<file path="src/rtl/misc_pkg.sv">
// Shared core helpers: circular-priority one-hot picker used by the
// result-bus arbiters. Vectors narrower than RR_MAX are zero-extended.
package misc_pkg;

   localparam int RR_MAX = 32;

   // Lowest set bit of valid at or above ptr; otherwise lowest set bit overall.
   // Zero-extended upper bits are never valid, so wrapping at RR_MAX-1 is
   // equivalent to wrapping at the caller's real width.
   function automatic logic [RR_MAX-1:0] rr_pick(input logic [RR_MAX-1:0] valid,
                                                 input logic [RR_MAX-1:0] ptr);
      logic [RR_MAX-1:0] hi;
      hi = valid & ~(ptr - RR_MAX'(1));
      if (hi != '0) rr_pick = hi & (~hi + RR_MAX'(1));
      else          rr_pick = valid & (~valid + RR_MAX'(1));
   endfunction

endpackage

</file>
<file path="src/rtl/result_bus_if.sv">
// Requester and consumer side of the shared result bus.
// Handshake: a transfer happens on a rising edge where valid and ready are
// both high; a source holds valid and data stable until it sees ready.
interface result_bus_if #(
   parameter int N_REQ = 4,
   parameter int WIDTH = 32
);
   logic                             flush;
   logic [N_REQ-1:0]                 req_valid;
   logic [N_REQ-1:0][WIDTH-1:0]      req_data;
   logic [N_REQ-1:0]                 req_ready;
   logic                             out_valid;
   logic [WIDTH-1:0]                 out_data;
   logic [N_REQ-1:0]                 out_src;
   logic                             out_ready;

   modport slave (
      input  flush, req_valid, req_data, out_ready,
      output req_ready, out_valid, out_data, out_src
   );

   modport master (
      output flush, req_valid, req_data, out_ready,
      input  req_ready, out_valid, out_data, out_src
   );
endinterface

</file>
<file path="src/rtl/onehot_mux.sv">
// N-way one-hot select mux; an all-zero select yields zero.
module onehot_mux #(
   parameter int N     = 4,
   parameter int WIDTH = 32
) (
   input  logic [N-1:0]            sel_i,
   input  logic [N-1:0][WIDTH-1:0] data_i,
   output logic [WIDTH-1:0]        data_o
);
   always_comb begin
      data_o = '0;
      for (int i = 0; i < N; i++) begin
         data_o = data_o | (data_i[i] & {WIDTH{sel_i[i]}});
      end
   end
endmodule

</file>
<file path="src/rtl/result_bus_arbiter.sv">
// Round-robin arbiter sharing one registered result slot among N_REQ
// writeback ports; the winner rotates to lowest priority after each accept.
module result_bus_arbiter
   import misc_pkg::*;
#(
   parameter int N_REQ = 4,
   parameter int WIDTH = 32
) (
   input  logic             clk,
   input  logic             rst_aL,
   result_bus_if.slave      bus,
   output logic [N_REQ-1:0] dbg_ptr_o
);
   logic [N_REQ-1:0] ptr_q, ptr_d;
   logic [N_REQ-1:0] gnt;
   logic             out_valid_q, out_valid_d;
   logic [WIDTH-1:0] out_data_q, out_data_d;
   logic [N_REQ-1:0] out_src_q, out_src_d;
   logic [WIDTH-1:0] mux_data;
   logic             space;
   logic             accept;

   // N_REQ must not exceed RR_MAX for the widening cast to be lossless.
   assign gnt    = N_REQ'(rr_pick(RR_MAX'(bus.req_valid), RR_MAX'(ptr_q)));
   assign space  = !out_valid_q || bus.out_ready;
   assign accept = rst_aL && space && !bus.flush && (gnt != '0);

   assign bus.req_ready = accept ? gnt : '0;

   onehot_mux #(.N(N_REQ), .WIDTH(WIDTH)) u_mux (
      .sel_i  (gnt),
      .data_i (bus.req_data),
      .data_o (mux_data)
   );

   always_comb begin
      ptr_d       = ptr_q;
      out_valid_d = out_valid_q;
      out_data_d  = out_data_q;
      out_src_d   = out_src_q;
      if (bus.flush) begin
         out_valid_d = 1'b0;
         out_src_d   = '0;
      end else if (accept) begin
         out_valid_d = 1'b1;
         out_data_d  = mux_data;
         out_src_d   = gnt;
         ptr_d       = {gnt[N_REQ-2:0], gnt[N_REQ-1]};
      end else if (out_valid_q && bus.out_ready) begin
         out_valid_d = 1'b0;
         out_src_d   = '0;
      end
   end

   always_ff @(posedge clk or negedge rst_aL) begin
      if (!rst_aL) begin
         ptr_q       <= N_REQ'(1);
         out_valid_q <= 1'b0;
         out_data_q  <= '0;
         out_src_q   <= '0;
      end else begin
         ptr_q       <= ptr_d;
         out_valid_q <= out_valid_d;
         out_data_q  <= out_data_d;
         out_src_q   <= out_src_d;
      end
   end

   assign bus.out_valid = out_valid_q;
   assign bus.out_data  = out_data_q;
   assign bus.out_src   = out_src_q;
   assign dbg_ptr_o     = ptr_q;
endmodule

</file>
<file path="src/flat_wrapper.sv">
// flat-port wrapper written by rule: the top's interface ports become plain ports
module result_bus_arbiter_flat import misc_pkg::*;
#(
   parameter int N_REQ = 4,
   parameter int WIDTH = 32
)
  (clk, rst_aL, dbg_ptr_o, bus_flush, bus_req_valid, bus_req_data, bus_out_ready, bus_req_ready, bus_out_valid, bus_out_data, bus_out_src);
  result_bus_if #(.N_REQ(N_REQ), .WIDTH(WIDTH)) bus_i ();
  input  logic clk;
  input  logic rst_aL;
  output logic [N_REQ-1:0] dbg_ptr_o;
  input wire logic [$bits(bus_i.flush)-1:0] bus_flush;
  input wire logic [$bits(bus_i.req_valid)-1:0] bus_req_valid;
  input wire logic [$bits(bus_i.req_data)-1:0] bus_req_data;
  input wire logic [$bits(bus_i.out_ready)-1:0] bus_out_ready;
  output wire logic [$bits(bus_i.req_ready)-1:0] bus_req_ready;
  output wire logic [$bits(bus_i.out_valid)-1:0] bus_out_valid;
  output wire logic [$bits(bus_i.out_data)-1:0] bus_out_data;
  output wire logic [$bits(bus_i.out_src)-1:0] bus_out_src;
  assign bus_i.flush = bus_flush;
  assign bus_i.req_valid = bus_req_valid;
  assign bus_i.req_data = bus_req_data;
  assign bus_i.out_ready = bus_out_ready;
  assign bus_req_ready = bus_i.req_ready;
  assign bus_out_valid = bus_i.out_valid;
  assign bus_out_data = bus_i.out_data;
  assign bus_out_src = bus_i.out_src;
  result_bus_arbiter #(.N_REQ(N_REQ), .WIDTH(WIDTH)) u_core (.clk(clk), .rst_aL(rst_aL), .bus(bus_i), .dbg_ptr_o(dbg_ptr_o));
endmodule
</file>
<file path="config.mk">
export PLATFORM = asap7
export DESIGN_NAME = result_bus_arbiter_flat
export DESIGN_NICKNAME = d
export VERILOG_FILES = /design/src/rtl/misc_pkg.sv /design/src/rtl/result_bus_if.sv /design/src/rtl/onehot_mux.sv /design/src/rtl/result_bus_arbiter.sv /design/src/flat_wrapper.sv
export SDC_FILE = /design/constraint.sdc
export NUM_CORES = 1
export LEC_CHECK = 0
export ABC_AREA = 1
export BUFFER_PORTS_ARGS = -buffer_cell BUFx4_ASAP7_75t_R
export CAP_MARGIN = 20
export CORE_UTILIZATION = 50
export CORNER = BC
export CTS_BUF_LIST = BUFx4_ASAP7_75t_R
export CTS_CLUSTER_SIZE = 8
export DETAILED_ROUTE_END_ITERATION = 10
export PLACE_DENSITY = 0.84
export SLEW_MARGIN = 10
export SYNTH_ARGS = -nofsm -noshare
export SYNTH_HDL_FRONTEND = slang
export SYNTH_HIERARCHICAL = 1
export SYNTH_MINIMUM_KEEP_SIZE = 0
export SYNTH_SLANG_ARGS = --single-unit
export TNS_END_PERCENT = 10
</file>
<file path="constraint.sdc">
# times in ps, capacitances in fF
create_clock -name clk -period 285 [get_ports clk]
set_input_delay 57 -clock clk [delete_from_list [all_inputs] [get_ports clk]]
set_output_delay 57 -clock clk [all_outputs]
set_load 2 [all_outputs]
</file>
==> results of run 1 <==
-- logic make-up (layout without fill, tap and decap cells) --
logic type,after synthesis,count (layout),synth area share
flip-flops,41,41,0.318
AO/OA/AOI/OAI,120,120,0.322
buffers and inverters,118,299,0.157
AND/OR/NAND/NOR,88,88,0.199
XOR/XNOR,1,1,0.00358
other,1,41,0.000895
-- worst paths after layout --
check                                      start                 endpoint  slack (ps)  depth (start not counted)
max in group asynchronous                 rst_aL      u_core/dbg_ptr_o[0]         194                          2
min in group asynchronous                 rst_aL  u_core/bus.out_data[16]          42                          2
max                          u_core/dbg_ptr_o[0]         bus_req_ready[0]          -2                         10
max reg2reg                  u_core/dbg_ptr_o[0]  u_core/bus.out_data[29]          29                         14
min reg2reg                u_core/bus.out_src[2]    u_core/bus.out_src[2]          38                          1
min                        u_core/bus.out_src[2]    u_core/bus.out_src[2]          38                          1
-- through the flow --
step	utilization	hold slack (ps)	cell area [um2]	setup WS, ps	total power [uW]
5_1_grt	0.737	39.5	70.4	-9.04	1890
3_3_place_gp	0.723	38.0	69.1	13.7	1670
2_1_floorplan	-	31.2	50.6	48.8	1450
3_5_place_dp	0.723	38.3	69.1	8.12	1680
6_report	0.737	38.4	70.4	-1.95	1820
4_1_cts	0.735	38.5	70.2	0.513	1820
-- layout by cell type, fill, tap and decap left out --
cell type	netlist	layout
NAND3x2	1	1
AOI21x1	7	7
AND2x2	2	2
NAND2x1	41	41
TIEHIx1	1	41
NAND2x2	31	31
BUFx3	4	10
INVx2	1	2
OAI21x1	43	43
NOR2x1	11	11
INVx1	92	92
OR4x1	1	1
BUFx6f	15	9
DFFASRHQNx1	41	41
BUFx4f	1	1
BUFx4	0	185
OA211x2	1	1
AO21x1	5	5
AOI22x1	64	64
XOR2x1	1	1
AND3x1	1	1
-- cell type report --
cell class	count	area, um2	share of cell area
sequential	41	15.5	0.221
multi-input combinational	209	25.6	0.364
clock buffer	6	0.612	0.00870
clock inverter	1	0.0583	0.000829
inverter	93	4.08	0.0580
tie	41	1.79	0.0255
timing repair buffer	199	20.6	0.292
tap	72	2.10	0.0298
-- flip-flops by register name, indices dropped and copies added, names as in the netlist --
register and cells:
u_core/bus.out_src 4, u_core/dbg_ptr_o 4, u_core/bus.out_data 32, u_core/bus.out_valid 1
-- cell usage after synthesis (2+ instances only) --
cell type	number	area (um2)
NAND2x1	41	3.59
BUFx12f	3	0.787
NOR2x1	11	0.962
NAND2x2	31	4.52
BUFx6f	15	2.19
BUFx3	4	0.350
AO21x1	5	0.437
AOI22x1	64	9.33
OAI21x1	43	5.02
DFFASRHQNx1	41	15.5
INVx1	92	4.02
AOI21x1	7	0.816
BUFx2	2	0.146
AND2x2	2	0.175
-- what timing repair did --
item,CTS,global route
pin swaps,1,5
setup endpoints to repair,4,2
hold buffers,0,0
setup buffers,4,2
resized for setup,0,1
-- routing by layer --
metal,vias to the layer above,routed length [um]
M4,91,174
M2,2096,393
M7,-,0
M3,306,529
M6,2,0
M1,1573,-
M5,2,96
-- report_power, final --
group | switching [uW] | internal (uW)
sequential | 33.7 | 323
combinational | 770 | 571
clock | 68.8 | 51.6
==> metrics.md, run 1 <==
| Metric | Value |
|---|---|
| Fin crit share | 1.01 |
| Root buf cell | BUFx4 |
| Total of max-cap violations | 0 |
| RSZ-0062 raised after global routing | true |
| Netlist Area Pre-Place | around 49 um2 |
| Sequential share of the synthesized area | 0.318 |
| Top FF cell, synth | DFFASRHQNx1 |
| Arrival time worst endpoint | ~230 ps |
| CTS Sinks | 41 |
| Core footprint | 95.5 um2 |
| Least-Margin Pin Slew | 102 ps |
| GRT busiest layer | M2 |
| WL/cell | ~1.8 um |
| Fmax | 3.48 GHz |
| Final Wtd Congestion | 0.558 |
| # rows | 36 |
| Synth warn | 34 |
| Placed cells | approximately 650 |
| CP Cell Sequence | BUFx6f -> XOR2x1 -> AOI21x1 -> NAND2x1 -> INVx1 -> AOI21x1 -> INVx1 -> NAND2x1 -> NOR2x1 -> BUFx4f |
| Max clock buf depth | 2 |
| Final net count | 726 |
| Gr ovfl total | 0 |
| Slew Limit Headroom | 0.683 |
| Failing checks | setup timing |
| Critical-path maximum fanout | 6 |
| Number of global-route vias before repair | 4085 |
| Clk slew on worst S/H paths | 17 ps |
| Status | finished with violations |
| Setup TNS | -1.95 ps |
| IO Port Bufs | 180 |
| Worst Skew | 2.46 ps |
| Worst skew pair latency | 42 ps |
| Pleak | 0.0397 uW |
| Overall global routing resource usage | 0.104 |
| GR Util M2 | 0.219 |
| CTS buffer count | 5 |
| Total power density per cell area | 25800 nW/um2 |
| Final WL | between 1 and 1.5 mm |
| Filler instances | roughly 530 |
| Syn_area_per_cell | 0.132 um2 |
| Grt M4 use | 0.0509 |
| CTS tree | built |
| H-tree levels | 2 |
| Post-route insts no fill | 662 |
| Layout area overhead | 44.0% |
| Final worst path period need | 287 ps |
| Routing usage on M3 | 0.204 |
| Share of cells above drive strength 1 | 0.410 |
| Max incr delay on CP | 44 ps |
| Die area | about 140 um2 |
| Max VDD drop | between 9 and 10 mV |
| Slowest CP cell | DFFASRHQNx1 |
| Synth cell types | 22 |
| WP data required | 228 ps |
| First-pass GRT wire length | 1.88 mm |
| DR DRC count | 0 |
| Cells after synthesis | 369 |
| Post-synthesis async set-or-reset flop share | 1.00 |
| Via Count | 4070 |
| Die Ht | 11.9 um |
| Nature of the critical path endpoint | output port |
| IO Pins | 181 |
| DRT iter0 DRCs | 53 |
| Register bit total from synthesis | 41 |
| Slew Limit Fails | 0 |
| Die Wd | 11.9 um |
| Vias per cell | 6.15 |
| Buf/Inv on CP | 4 |
| Critical path class | reg -> out |
| Largest net degree at the start of global routing | 42 |
| Antenna Violating Nets Remaining | 0 |
| DP HPWL | ~1000 um |
| CP startpoint kind | flop |
| # setup viols final | 1 |
| Hold Path Class | reg -> reg |
| N_diodes | 0 |
| Final Hold Fails | 0 |
| Initial cell density of the core | 0.512 |
| Drt pass-1 iters | 2 |
| Crit path max-delay family | buffers and inverters |
| PnR worst setup slack | -1.95 ps |
(Power assumes the default switching activity.)
==> inputs of run 2 (changes only) <==
--- a/config.mk
+++ b/config.mk
@@ -5,15 +5,15 @@
 export SDC_FILE = /design/constraint.sdc
 export NUM_CORES = 1
 export LEC_CHECK = 0
-export ABC_AREA = 1
+export ABC_AREA = 0
 export BUFFER_PORTS_ARGS = -buffer_cell BUFx4_ASAP7_75t_R
 export CAP_MARGIN = 20
-export CORE_UTILIZATION = 50
+export CORE_UTILIZATION = 47
 export CORNER = BC
 export CTS_BUF_LIST = BUFx4_ASAP7_75t_R
 export CTS_CLUSTER_SIZE = 8
 export DETAILED_ROUTE_END_ITERATION = 10
-export PLACE_DENSITY = 0.84
+export PLACE_DENSITY = 0.83
 export SLEW_MARGIN = 10
 export SYNTH_ARGS = -nofsm -noshare
 export SYNTH_HDL_FRONTEND = slang
==> run 2 against run 1 <==
The flow still finishes with violations (setup timing). First-iteration DRC count rose to 2.9 times the previous value. Largest power group unchanged. Cell area fell by 11%. Sequential power barely moved. Area after synthesis fell by 16%. Register-to-register slack got worse by 15 ps. Sequential share of layout area rose by 2.6 points. Global-route usage rose by 1.4 points. Largest cell class unchanged. Clock power barely moved. Wire length rose by 3.9%.
==> metrics.md, run 2 <==
| Metric | Value |
|---|---|
| Status | finished with violations (unchanged) |
| Failing checks | setup timing (unchanged) |
| Gr ovfl total | 0 (unchanged) |
| CTS buffer count | 5 (unchanged) |
| Final WL | 1.24 mm (was 1.19 mm) |
| N_diodes | 0 (unchanged) |
| Share of cells above drive strength 1 | 0.562 (was 0.410) |
| Nature of the critical path endpoint | output port (unchanged) |
| Worst R2R Setup Slack | 14 ps (was 29 ps) |
| Final worst path period need | 294 ps (was 287 ps) |
| Final Hold Fails | 0 (unchanged) |
| Launch point of the worst reg-to-reg path | u_core/dbg_ptr_o[0] (unchanged) |
| Largest net degree at the start of global routing | 33 (was 42) |
| Post-CTS Hold Buffers | 0 (unchanged) |
| Slew Limit Headroom | 0.705 (was 0.683) |
| IO Port Bufs | 180 (unchanged) |
| H-tree levels | 2 (unchanged) |
| Die Ht | 11.3 um (was 11.9 um) |
| DRT iter0 DRCs | 156 (was 53) |
| Synth cell types | 26 (was 22) |
| Total of max-cap violations | 0 (unchanged) |
| Final Wtd Congestion | 0.542 (was 0.558) |
| CP Cell Sequence | AND2x4 -> OR3x1 -> NAND2x1 -> AO32x1 -> AO22x2 -> AND3x1 -> BUFx4f (was BUFx6f -> XOR2x1 -> AOI21x1 -> NAND2x1 -> INVx1 -> AOI21x1 -> INVx1 -> NAND2x1 -> NOR2x1 -> BUFx4f) |
| Register bit total from synthesis | 41 (unchanged) |
| Via Count | 4020 (was 4070) |
| DP HPWL | 960 um (was 988 um) |
| Fin crit share | 1.03 (was 1.01) |
| Routed wl M4 | 170 um (was 174 um) |
| Routed wl M3 | 584 um (was 529 um) |
| Filler instances | 475 (was 531) |
| Number of global-route vias before repair | 3990 (was 4085) |
| Post-synth top area cell | DFFASRHQNx1 (unchanged) |
| WP data required | 228 ps (about the same) |
| IO Pins | 181 (unchanged) |
| Syn_area_per_cell | 0.140 um2 (was 0.132 um2) |
| Share of the synthesized area in the top cell type | 0.379 (was 0.318) |
| First-pass GRT wire length | 1.91 mm (was 1.88 mm) |
| DR DRC count | 0 (unchanged) |
| Vias per cell | 6.99 (was 6.15) |
| Critical path class | reg -> out (unchanged) |
| Die Wd | 11.3 um (was 11.9 um) |
| Worst Skew | 2.87 ps (was 2.46 ps) |
| Final net count | 642 (was 726) |
| Hold Path Class | in -> async (was reg -> reg) |
| DRT M2 WL | 374 um (was 393 um) |
| CP startpoint kind | flop (unchanged) |
| Top FF cell, synth | DFFASRHQNx1 (unchanged) |
| Post-synthesis async set-or-reset flop share | 1.00 (unchanged) |
| Worst reg2reg path depth | 10 (was 14) |
| Fmax | 3.40 GHz (was 3.48 GHz) |
| Netlist Area Pre-Place | 41.0 um2 (was 48.9 um2) |
| CTS Sinks | 41 (unchanged) |
| Core footprint | 85.3 um2 (was 95.5 um2) |
| Max incr delay on CP | 57 ps (was 44 ps) |
| Most frequent cells in the layout | BUFx4 (183), INVx1 (43), DFFASRHQNx1 (41), TIEHIx1 (41), OA211x2 (35) (was BUFx4 (185), INVx1 (92), AOI22x1 (64), OAI21x1 (43)) |
| Layout area overhead | 53.4% (was 44.0%) |
| Dpl cell area | 61.8 um2 (was 69.1 um2) |
| Die area | 129 um2 (was 141 um2) |
| Arrival time worst endpoint | 237 ps (was 230 ps) |
| Top Metal Used | M5 |
| Largest register FFs | 32 (unchanged) |
| Synth warn | 34 (unchanged) |
| Most common cell after layout, fill and taps aside | BUFx4 (unchanged) |
| CTS tree | built (unchanged) |
| Post-Layout Inst Area | 62.9 um2 (was 70.4 um2) |
| Most frequent cell after synthesis | INVx1 (unchanged) |
| Critical path startpoint | u_core/dbg_ptr_o[1] (was u_core/dbg_ptr_o[0]) |
| Total power density per cell area | 27100 nW/um2 (was 25800 nW/um2) |
| Initial cell density of the core | 0.481 (was 0.512) |
| Clk slew on worst S/H paths | 19 ps (was 17 ps) |
| Antenna Violating Nets Remaining | 0 (unchanged) |
| Setup TNS | -11.5 ps (was -1.95 ps) |
| # rows | 34 (was 36) |
| Root buf cell | BUFx4 (unchanged) |
| Overall global routing resource usage | 0.118 (was 0.104) |
| Sequential share of the synthesized area | 0.379 (was 0.318) |
| Reg2reg end | u_core/bus.out_data[29] (unchanged) |
| Pleak | 0.0326 uW (was 0.0397 uW) |
| WL/cell | 2.16 um (was 1.80 um) |
| Slew Limit Fails | 0 (unchanged) |
| Drt pass-1 iters | 4 (was 2) |
| Slowest CP cell | DFFASRHQNx1 (unchanged) |
| # setup viols final | 2 (was 1) |
| Critical-path maximum fanout | 5 (was 6) |
| Worst setup path end | bus_req_ready[1] (was bus_req_ready[0]) |
| Max clock buf depth | 2 (unchanged) |
| Max VDD drop | 7.60 mV (was 9.66 mV) |
| Least-Margin Pin Slew | 94.5 ps (was 102 ps) |
| PnR worst setup slack | -8.99 ps (was -1.95 ps) |
| Synth top cells by count | INVx1 (43), DFFASRHQNx1 (41), OA211x2 (35) (was INVx1 (92), AOI22x1 (64), OAI21x1 (43)) |
| Cells after synthesis | 292 (was 369) |
| Worst skew pair latency | 42 ps (about the same) |
| RSZ-0062 raised after global routing | true (unchanged) |
| Largest cells by area after synthesis | DFFASRHQNx1 (38%), AO221x1 (11%), AO22x1 (11%) (was DFFASRHQNx1 (32%), AOI22x1 (19%), OAI21x1 (10%)) |
[run 2: cell count changes after synthesis, moves of 30 or more]
cell and change:
AO22x1 +33, NAND2x2 -31, OAI21x1 -40, OA211x2 +34, NAND2x1 -35, AO21x2 +30, AOI22x1 -64, INVx1 -49
AO221x1 +30
[run 2: power by group]
part	switching, uW	internal [uW]	total [uW]
Combinational	546	677	1220
Clock	72.9	45.6	118
Sequential	35.2	324	359
[run 2: logic make-up (layout without fill, tap and decap cells)]
logic type      Yosys count  count (layout)  synth area share
simple gates             22              22            0.0484
xor+xnor                  2               2           0.00783
other cells               1              41           0.00107
compound gates          154             154             0.456
buf+inv                  72             247             0.107
flops                    41              41             0.379
[run 2: worst min-delay path by stage]
stage	startpoint	endpoint	slack, ps	cells past startpoint
finish	rst_aL	u_core/bus.out_data[0]	17	1
global route	rst_aL	u_core/bus.out_data[0]	17	1
CTS	rst_aL	u_core/bus.out_data[30]	18	1
detailed placement	u_core/bus.out_src[1]	u_core/bus.out_src[1]	47	2
global placement	u_core/bus.out_src[1]	u_core/bus.out_src[1]	47	2
floorplan	rst_aL	u_core/dbg_ptr_o[0]	31	0
[run 2: layout make-up]
class | count | area, um2 | area share
timing repair buffer | 194 | 19.8 | 0.315
sequential | 41 | 15.5 | 0.247
tie | 41 | 1.79 | 0.0285
inverter | 45 | 2.00 | 0.0318
clock buffer | 5 | 0.510 | 0.00812
multi-input combinational | 178 | 21.0 | 0.335
tap | 68 | 1.98 | 0.0315
clock inverter | 3 | 0.175 | 0.00278
[run 2: metrics by stage]
stage	cells	power [uW]	hold slack [ps]	worst slack, ps	utilization
2_1_floorplan	332	1270	31.2	26.6	-
3_3_place_gp	564	1560	47.0	4.28	0.725
3_5_place_dp	564	1570	46.9	1.42	0.725
4_1_cts	574	1700	18.0	-10.9	0.736
5_1_grt	575	1760	16.9	-14.8	0.737
6_report	575	1700	17.2	-8.99	0.737
[run 2: what timing repair did]
action / CTS / global route
hold endpoints to repair: 0 / 0
pin swaps: 8 / 4
cloned: 0 / 0
resized for setup: 4 / 1
endpoints found under the setup margin: 2 / 4
setup buffers: 2 / 1
[run 2: routing by layer]
| layer | vias to the layer above | track usage |
|---|---|---|
| M7 | - | 0 |
| M6 | 0 | 0 |
| M5 | 0 | 0.0543 |
| M4 | 125 | 0.0475 |
| M3 | 366 | 0.233 |
| M2 | 2036 | 0.246 |
| M1 | 1493 | - |
[run 2: worst max-delay path, delay by kind of cell, from the launching register on]
kind                   cells  cell delay (ps)
AO/OA/AOI/OAI              2               39
buffers and inverters      1               14
flip-flops                 1               57
AND/OR/NAND/NOR            4               82
==> inputs of run 3 (changes only) <==
--- a/config.mk
+++ b/config.mk
@@ -8,13 +8,13 @@
 export ABC_AREA = 0
 export BUFFER_PORTS_ARGS = -buffer_cell BUFx4_ASAP7_75t_R
 export CAP_MARGIN = 20
+export CORE_ASPECT_RATIO = 0.8
 export CORE_UTILIZATION = 47
 export CORNER = BC
 export CTS_BUF_LIST = BUFx4_ASAP7_75t_R
 export CTS_CLUSTER_SIZE = 8
 export DETAILED_ROUTE_END_ITERATION = 10
 export PLACE_DENSITY = 0.83
-export SLEW_MARGIN = 10
 export SYNTH_ARGS = -nofsm -noshare
 export SYNTH_HDL_FRONTEND = slang
 export SYNTH_HIERARCHICAL = 1
==> run 3 against run 2 <==
The run still ends with setup timing unresolved. Via count rose by 0.25%. Total power is 0.27% lower. Global-route usage is 0.32 points lower. Register-to-register slack gained 5 ps. Worst setup slack gained 1.2 ps. Clock skew fell by 0.56 ps. Combinational power about the same. Sequential share of layout area rose by 0.10 points. First-iteration DRC count fell by 0.64%. Clock power up 7%. Largest cell class unchanged.
==> metrics.md, run 3 (synthesis gave the netlist of run 2 again) <==
| Metric | Value |
|---|---|
| Status | finished with violations (unchanged) |
| Failing checks | setup timing (unchanged) |
| Crit path max-delay family | flip-flops (was simple AND/OR/NAND/NOR gates) |
| H-tree levels | 2 (unchanged) |
| Fmax | 3.42 GHz (was 3.40 GHz) |
| Final Hold Fails | 0 (unchanged) |
| RSZ-0062 raised after global routing | true (unchanged) |
| WL/cell | 2.18 um (was 2.16 um) |
| Largest register FFs | 32 (unchanged) |
| Fin crit share | 1.03 (about the same) |
| Layout area overhead | 52.8% (was 53.4%) |
| Via Count | 4030 (was 4020) |
| Share of cells above drive strength 1 | 0.562 (unchanged) |
| Die Ht | 10.4 um (was 11.3 um) |
| Post-route insts no fill | 567 (was 575) |
| Largest net degree at the start of global routing | 33 (unchanged) |
| Arrival time worst endpoint | 236 ps (was 237 ps) |
| Final worst path period need | 293 ps (was 294 ps) |
| Grt M4 use | 0.0577 (was 0.0475) |
| Final core occ | 0.745 (was 0.737) |
| Least-Margin Pin Slew | 78.5 ps (was 94.5 ps) |
| WP data required | 228 ps (about the same) |
| Worst skew pair latency | 42 ps (about the same) |
| Hold Path Class | in -> async (unchanged) |
| Routing usage on M3 | 0.219 (was 0.233) |
| Placed cells | 557 (was 564) |
| PnR worst setup slack | -7.75 ps (was -8.99 ps) |
| First-pass GRT wire length | 1.89 mm (was 1.91 mm) |
| Core footprint | 84.0 um2 (was 85.3 um2) |
| Critical-path maximum fanout | 6 (was 5) |
| Most common cell after layout, fill and taps aside | BUFx4 (unchanged) |
| Max incr delay on CP | 58 ps (was 57 ps) |
| DP HPWL | 967 um (was 960 um) |
| Clk slew on worst S/H paths | 18 ps (was 19 ps) |
| Routed wl M3 | 554 um (was 584 um) |
| GRT busiest layer | M2 (unchanged) |
| Critical path class | reg -> out (unchanged) |
| Nature of the critical path endpoint | output port (unchanged) |
| Initial cell density of the core | 0.488 (was 0.481) |
| # rows | 30 (was 34) |
| Reg2reg end | u_core/bus.out_data[0] (was u_core/bus.out_data[29]) |
| Worst Skew | 2.31 ps (was 2.87 ps) |
| Launch point of the worst reg-to-reg path | u_core/dbg_ptr_o[0] (unchanged) |
| Pleak | 0.0325 uW (was 0.0326 uW) |
| Gr ovfl total | 0 (unchanged) |
| Total power density per cell area | 27100 nW/um2 (about the same) |
| Slew Limit Headroom | 0.755 (was 0.705) |
| Number of global-route vias before repair | 3828 (was 3990) |
| Slowest CP cell | DFFASRHQNx1 (unchanged) |
| Overall global routing resource usage | 0.115 (was 0.118) |
| GR Util M2 | 0.236 (was 0.246) |
| CP startpoint kind | flop (unchanged) |
| Final net count | 642 (unchanged) |
| Die Wd | 12.4 um (was 11.3 um) |
| Post-Layout Inst Area | 62.6 um2 (was 62.9 um2) |
| Antenna Violating Nets Remaining | 0 (unchanged) |
| Root buf cell | BUFx4 (unchanged) |
| CP Cell Sequence | AND3x1 -> XNOR2x2 -> NAND2x1 -> AO32x1 -> AO22x2 -> AND3x1 -> BUFx4f (was AND2x4 -> OR3x1 -> NAND2x1 -> AO32x1 -> AO22x2 -> AND3x1 -> BUFx4f) |
| Die area | 129 um2 (about the same) |
| DRT iter0 DRCs | 155 (was 156) |
| Filler instances | 462 (was 475) |
| Drt pass-1 iters | 4 (unchanged) |
| N_diodes | 0 (unchanged) |
| CTS tree | built (unchanged) |
| CTS Sinks | 41 (unchanged) |
| Area of the multi-input gates | 21.0 um2 (unchanged) |
| Vias per cell | 7.11 (was 6.99) |
| Dpl cell area | 61.6 um2 (was 61.8 um2) |
| Storage cell area | 15.5 um2 (unchanged) |
| Routed wl M4 | 194 um (was 170 um) |
| Worst reg2reg path depth | 10 (unchanged) |
| Worst R2R Setup Slack | 19 ps (was 14 ps) |
| Slew Limit Fails | 0 (unchanged) |
| Final WL | 1.23 mm (was 1.24 mm) |
| Max clock buf depth | 2 (unchanged) |
| Most frequent cells in the layout | BUFx4 (184), INVx1 (43), DFFASRHQNx1 (41), TIEHIx1 (41), OA211x2 (35) (was BUFx4 (183), INVx1 (43), DFFASRHQNx1 (41), TIEHIx1 (41), OA211x2 (35)) |
| Most used cell along the critical path | AND3x1 |
| Total of max-cap violations | 0 (unchanged) |
| CTS buffer count | 5 (unchanged) |
| IO Pins | 181 (unchanged) |
| IO Port Bufs | 180 (unchanged) |
| Max VDD drop | 10.2 mV (was 7.60 mV) |
| # setup viols final | 2 (unchanged) |
| Power, Total | 1700 uW (about the same) |
| DR DRC count | 0 (unchanged) |
| Final Wtd Congestion | 0.577 (was 0.542) |
| Buf/Inv on CP | 1 (unchanged) |
| DRT M2 WL | 383 um (was 374 um) |
[run 3: cell count changes in the layout (fill, tap and decap cells not counted), sizes merged]
cell  delta
BUF      +1
INV      -1
[run 3: power breakdown]
| part | internal, uW | switching (uW) | total, uW | leakage, uW |
|---|---|---|---|---|
| Clock | 53.4 | 73.0 | 126 | 0.000538 |
| Sequential | 324 | 34.8 | 358 | 0.00450 |
| Combinational | 674 | 538 | 1210 | 0.0275 |
| Total | 1050 | 646 | 1700 | 0.0325 |
[run 3: worst reg2reg max path, stage by stage, from the launching register on]
cell         delay (ps)
DFFASRHQNx1          58
AND3x1               25
XNOR2x2              24
NAND2x1               9
AO32x1               24
AO22x2               22
AND2x2               18
BUFx6f               16
AO22x1               25
AO221x1              24
AO21x2               19
[run 3: metrics by stage]
step	hold slack (ps)	setup slack (ps)	TNS [ps]
global route	21.2	-13.8	-25.6
global placement	47.3	6.96	0
floorplan	31.2	26.6	0
finish	22.6	-7.75	-8.52
detailed placement	47.6	2.42	0
CTS	22.7	-9.90	-9.90
[run 3: final cells by class]
type                    instances  share of cell area
well taps                      60              0.0279
repair buffers                194               0.315
tie cells                      41              0.0286
flip-flops and latches         41               0.248
multi-input cells             178               0.336
clock inverters                 2             0.00210
inverters                      45              0.0319
clock buffers                   6             0.00978
[run 3: worst max-delay path by stage]
stage / startpoint / endpoint / slack [ps] / cells past startpoint
floorplan: bus_req_valid[1] / u_core/bus.out_data[30] / 27 / 11
global placement: bus_req_valid[1] / u_core/bus.out_data[0] / 7 / 11
detailed placement: bus_req_valid[1] / u_core/bus.out_data[23] / 2 / 11
CTS: u_core/dbg_ptr_o[0] / bus_req_ready[1] / -10 / 7
global route: u_core/dbg_ptr_o[0] / bus_req_ready[1] / -14 / 7
finish: u_core/dbg_ptr_o[0] / bus_req_ready[1] / -8 / 7
[run 3: layer usage]
| layer | share of wire | up-vias |
|---|---|---|
| M1 | - | 1493 |
| M2 | 0.31 | 2026 |
| M3 | 0.45 | 400 |
| M4 | 0.16 | 111 |
| M5 | 0.082 | 0 |
| M6 | 0 | 0 |
| M7 | 0 | - |
[run 3: timing repair]
action	4_1_cts	5_1_grt
gates cloned	0	0
pin swaps	8	3
hold buffers	0	0
gates resized for setup	4	0
setup buffers	2	0
setup endpoints to repair	1	4
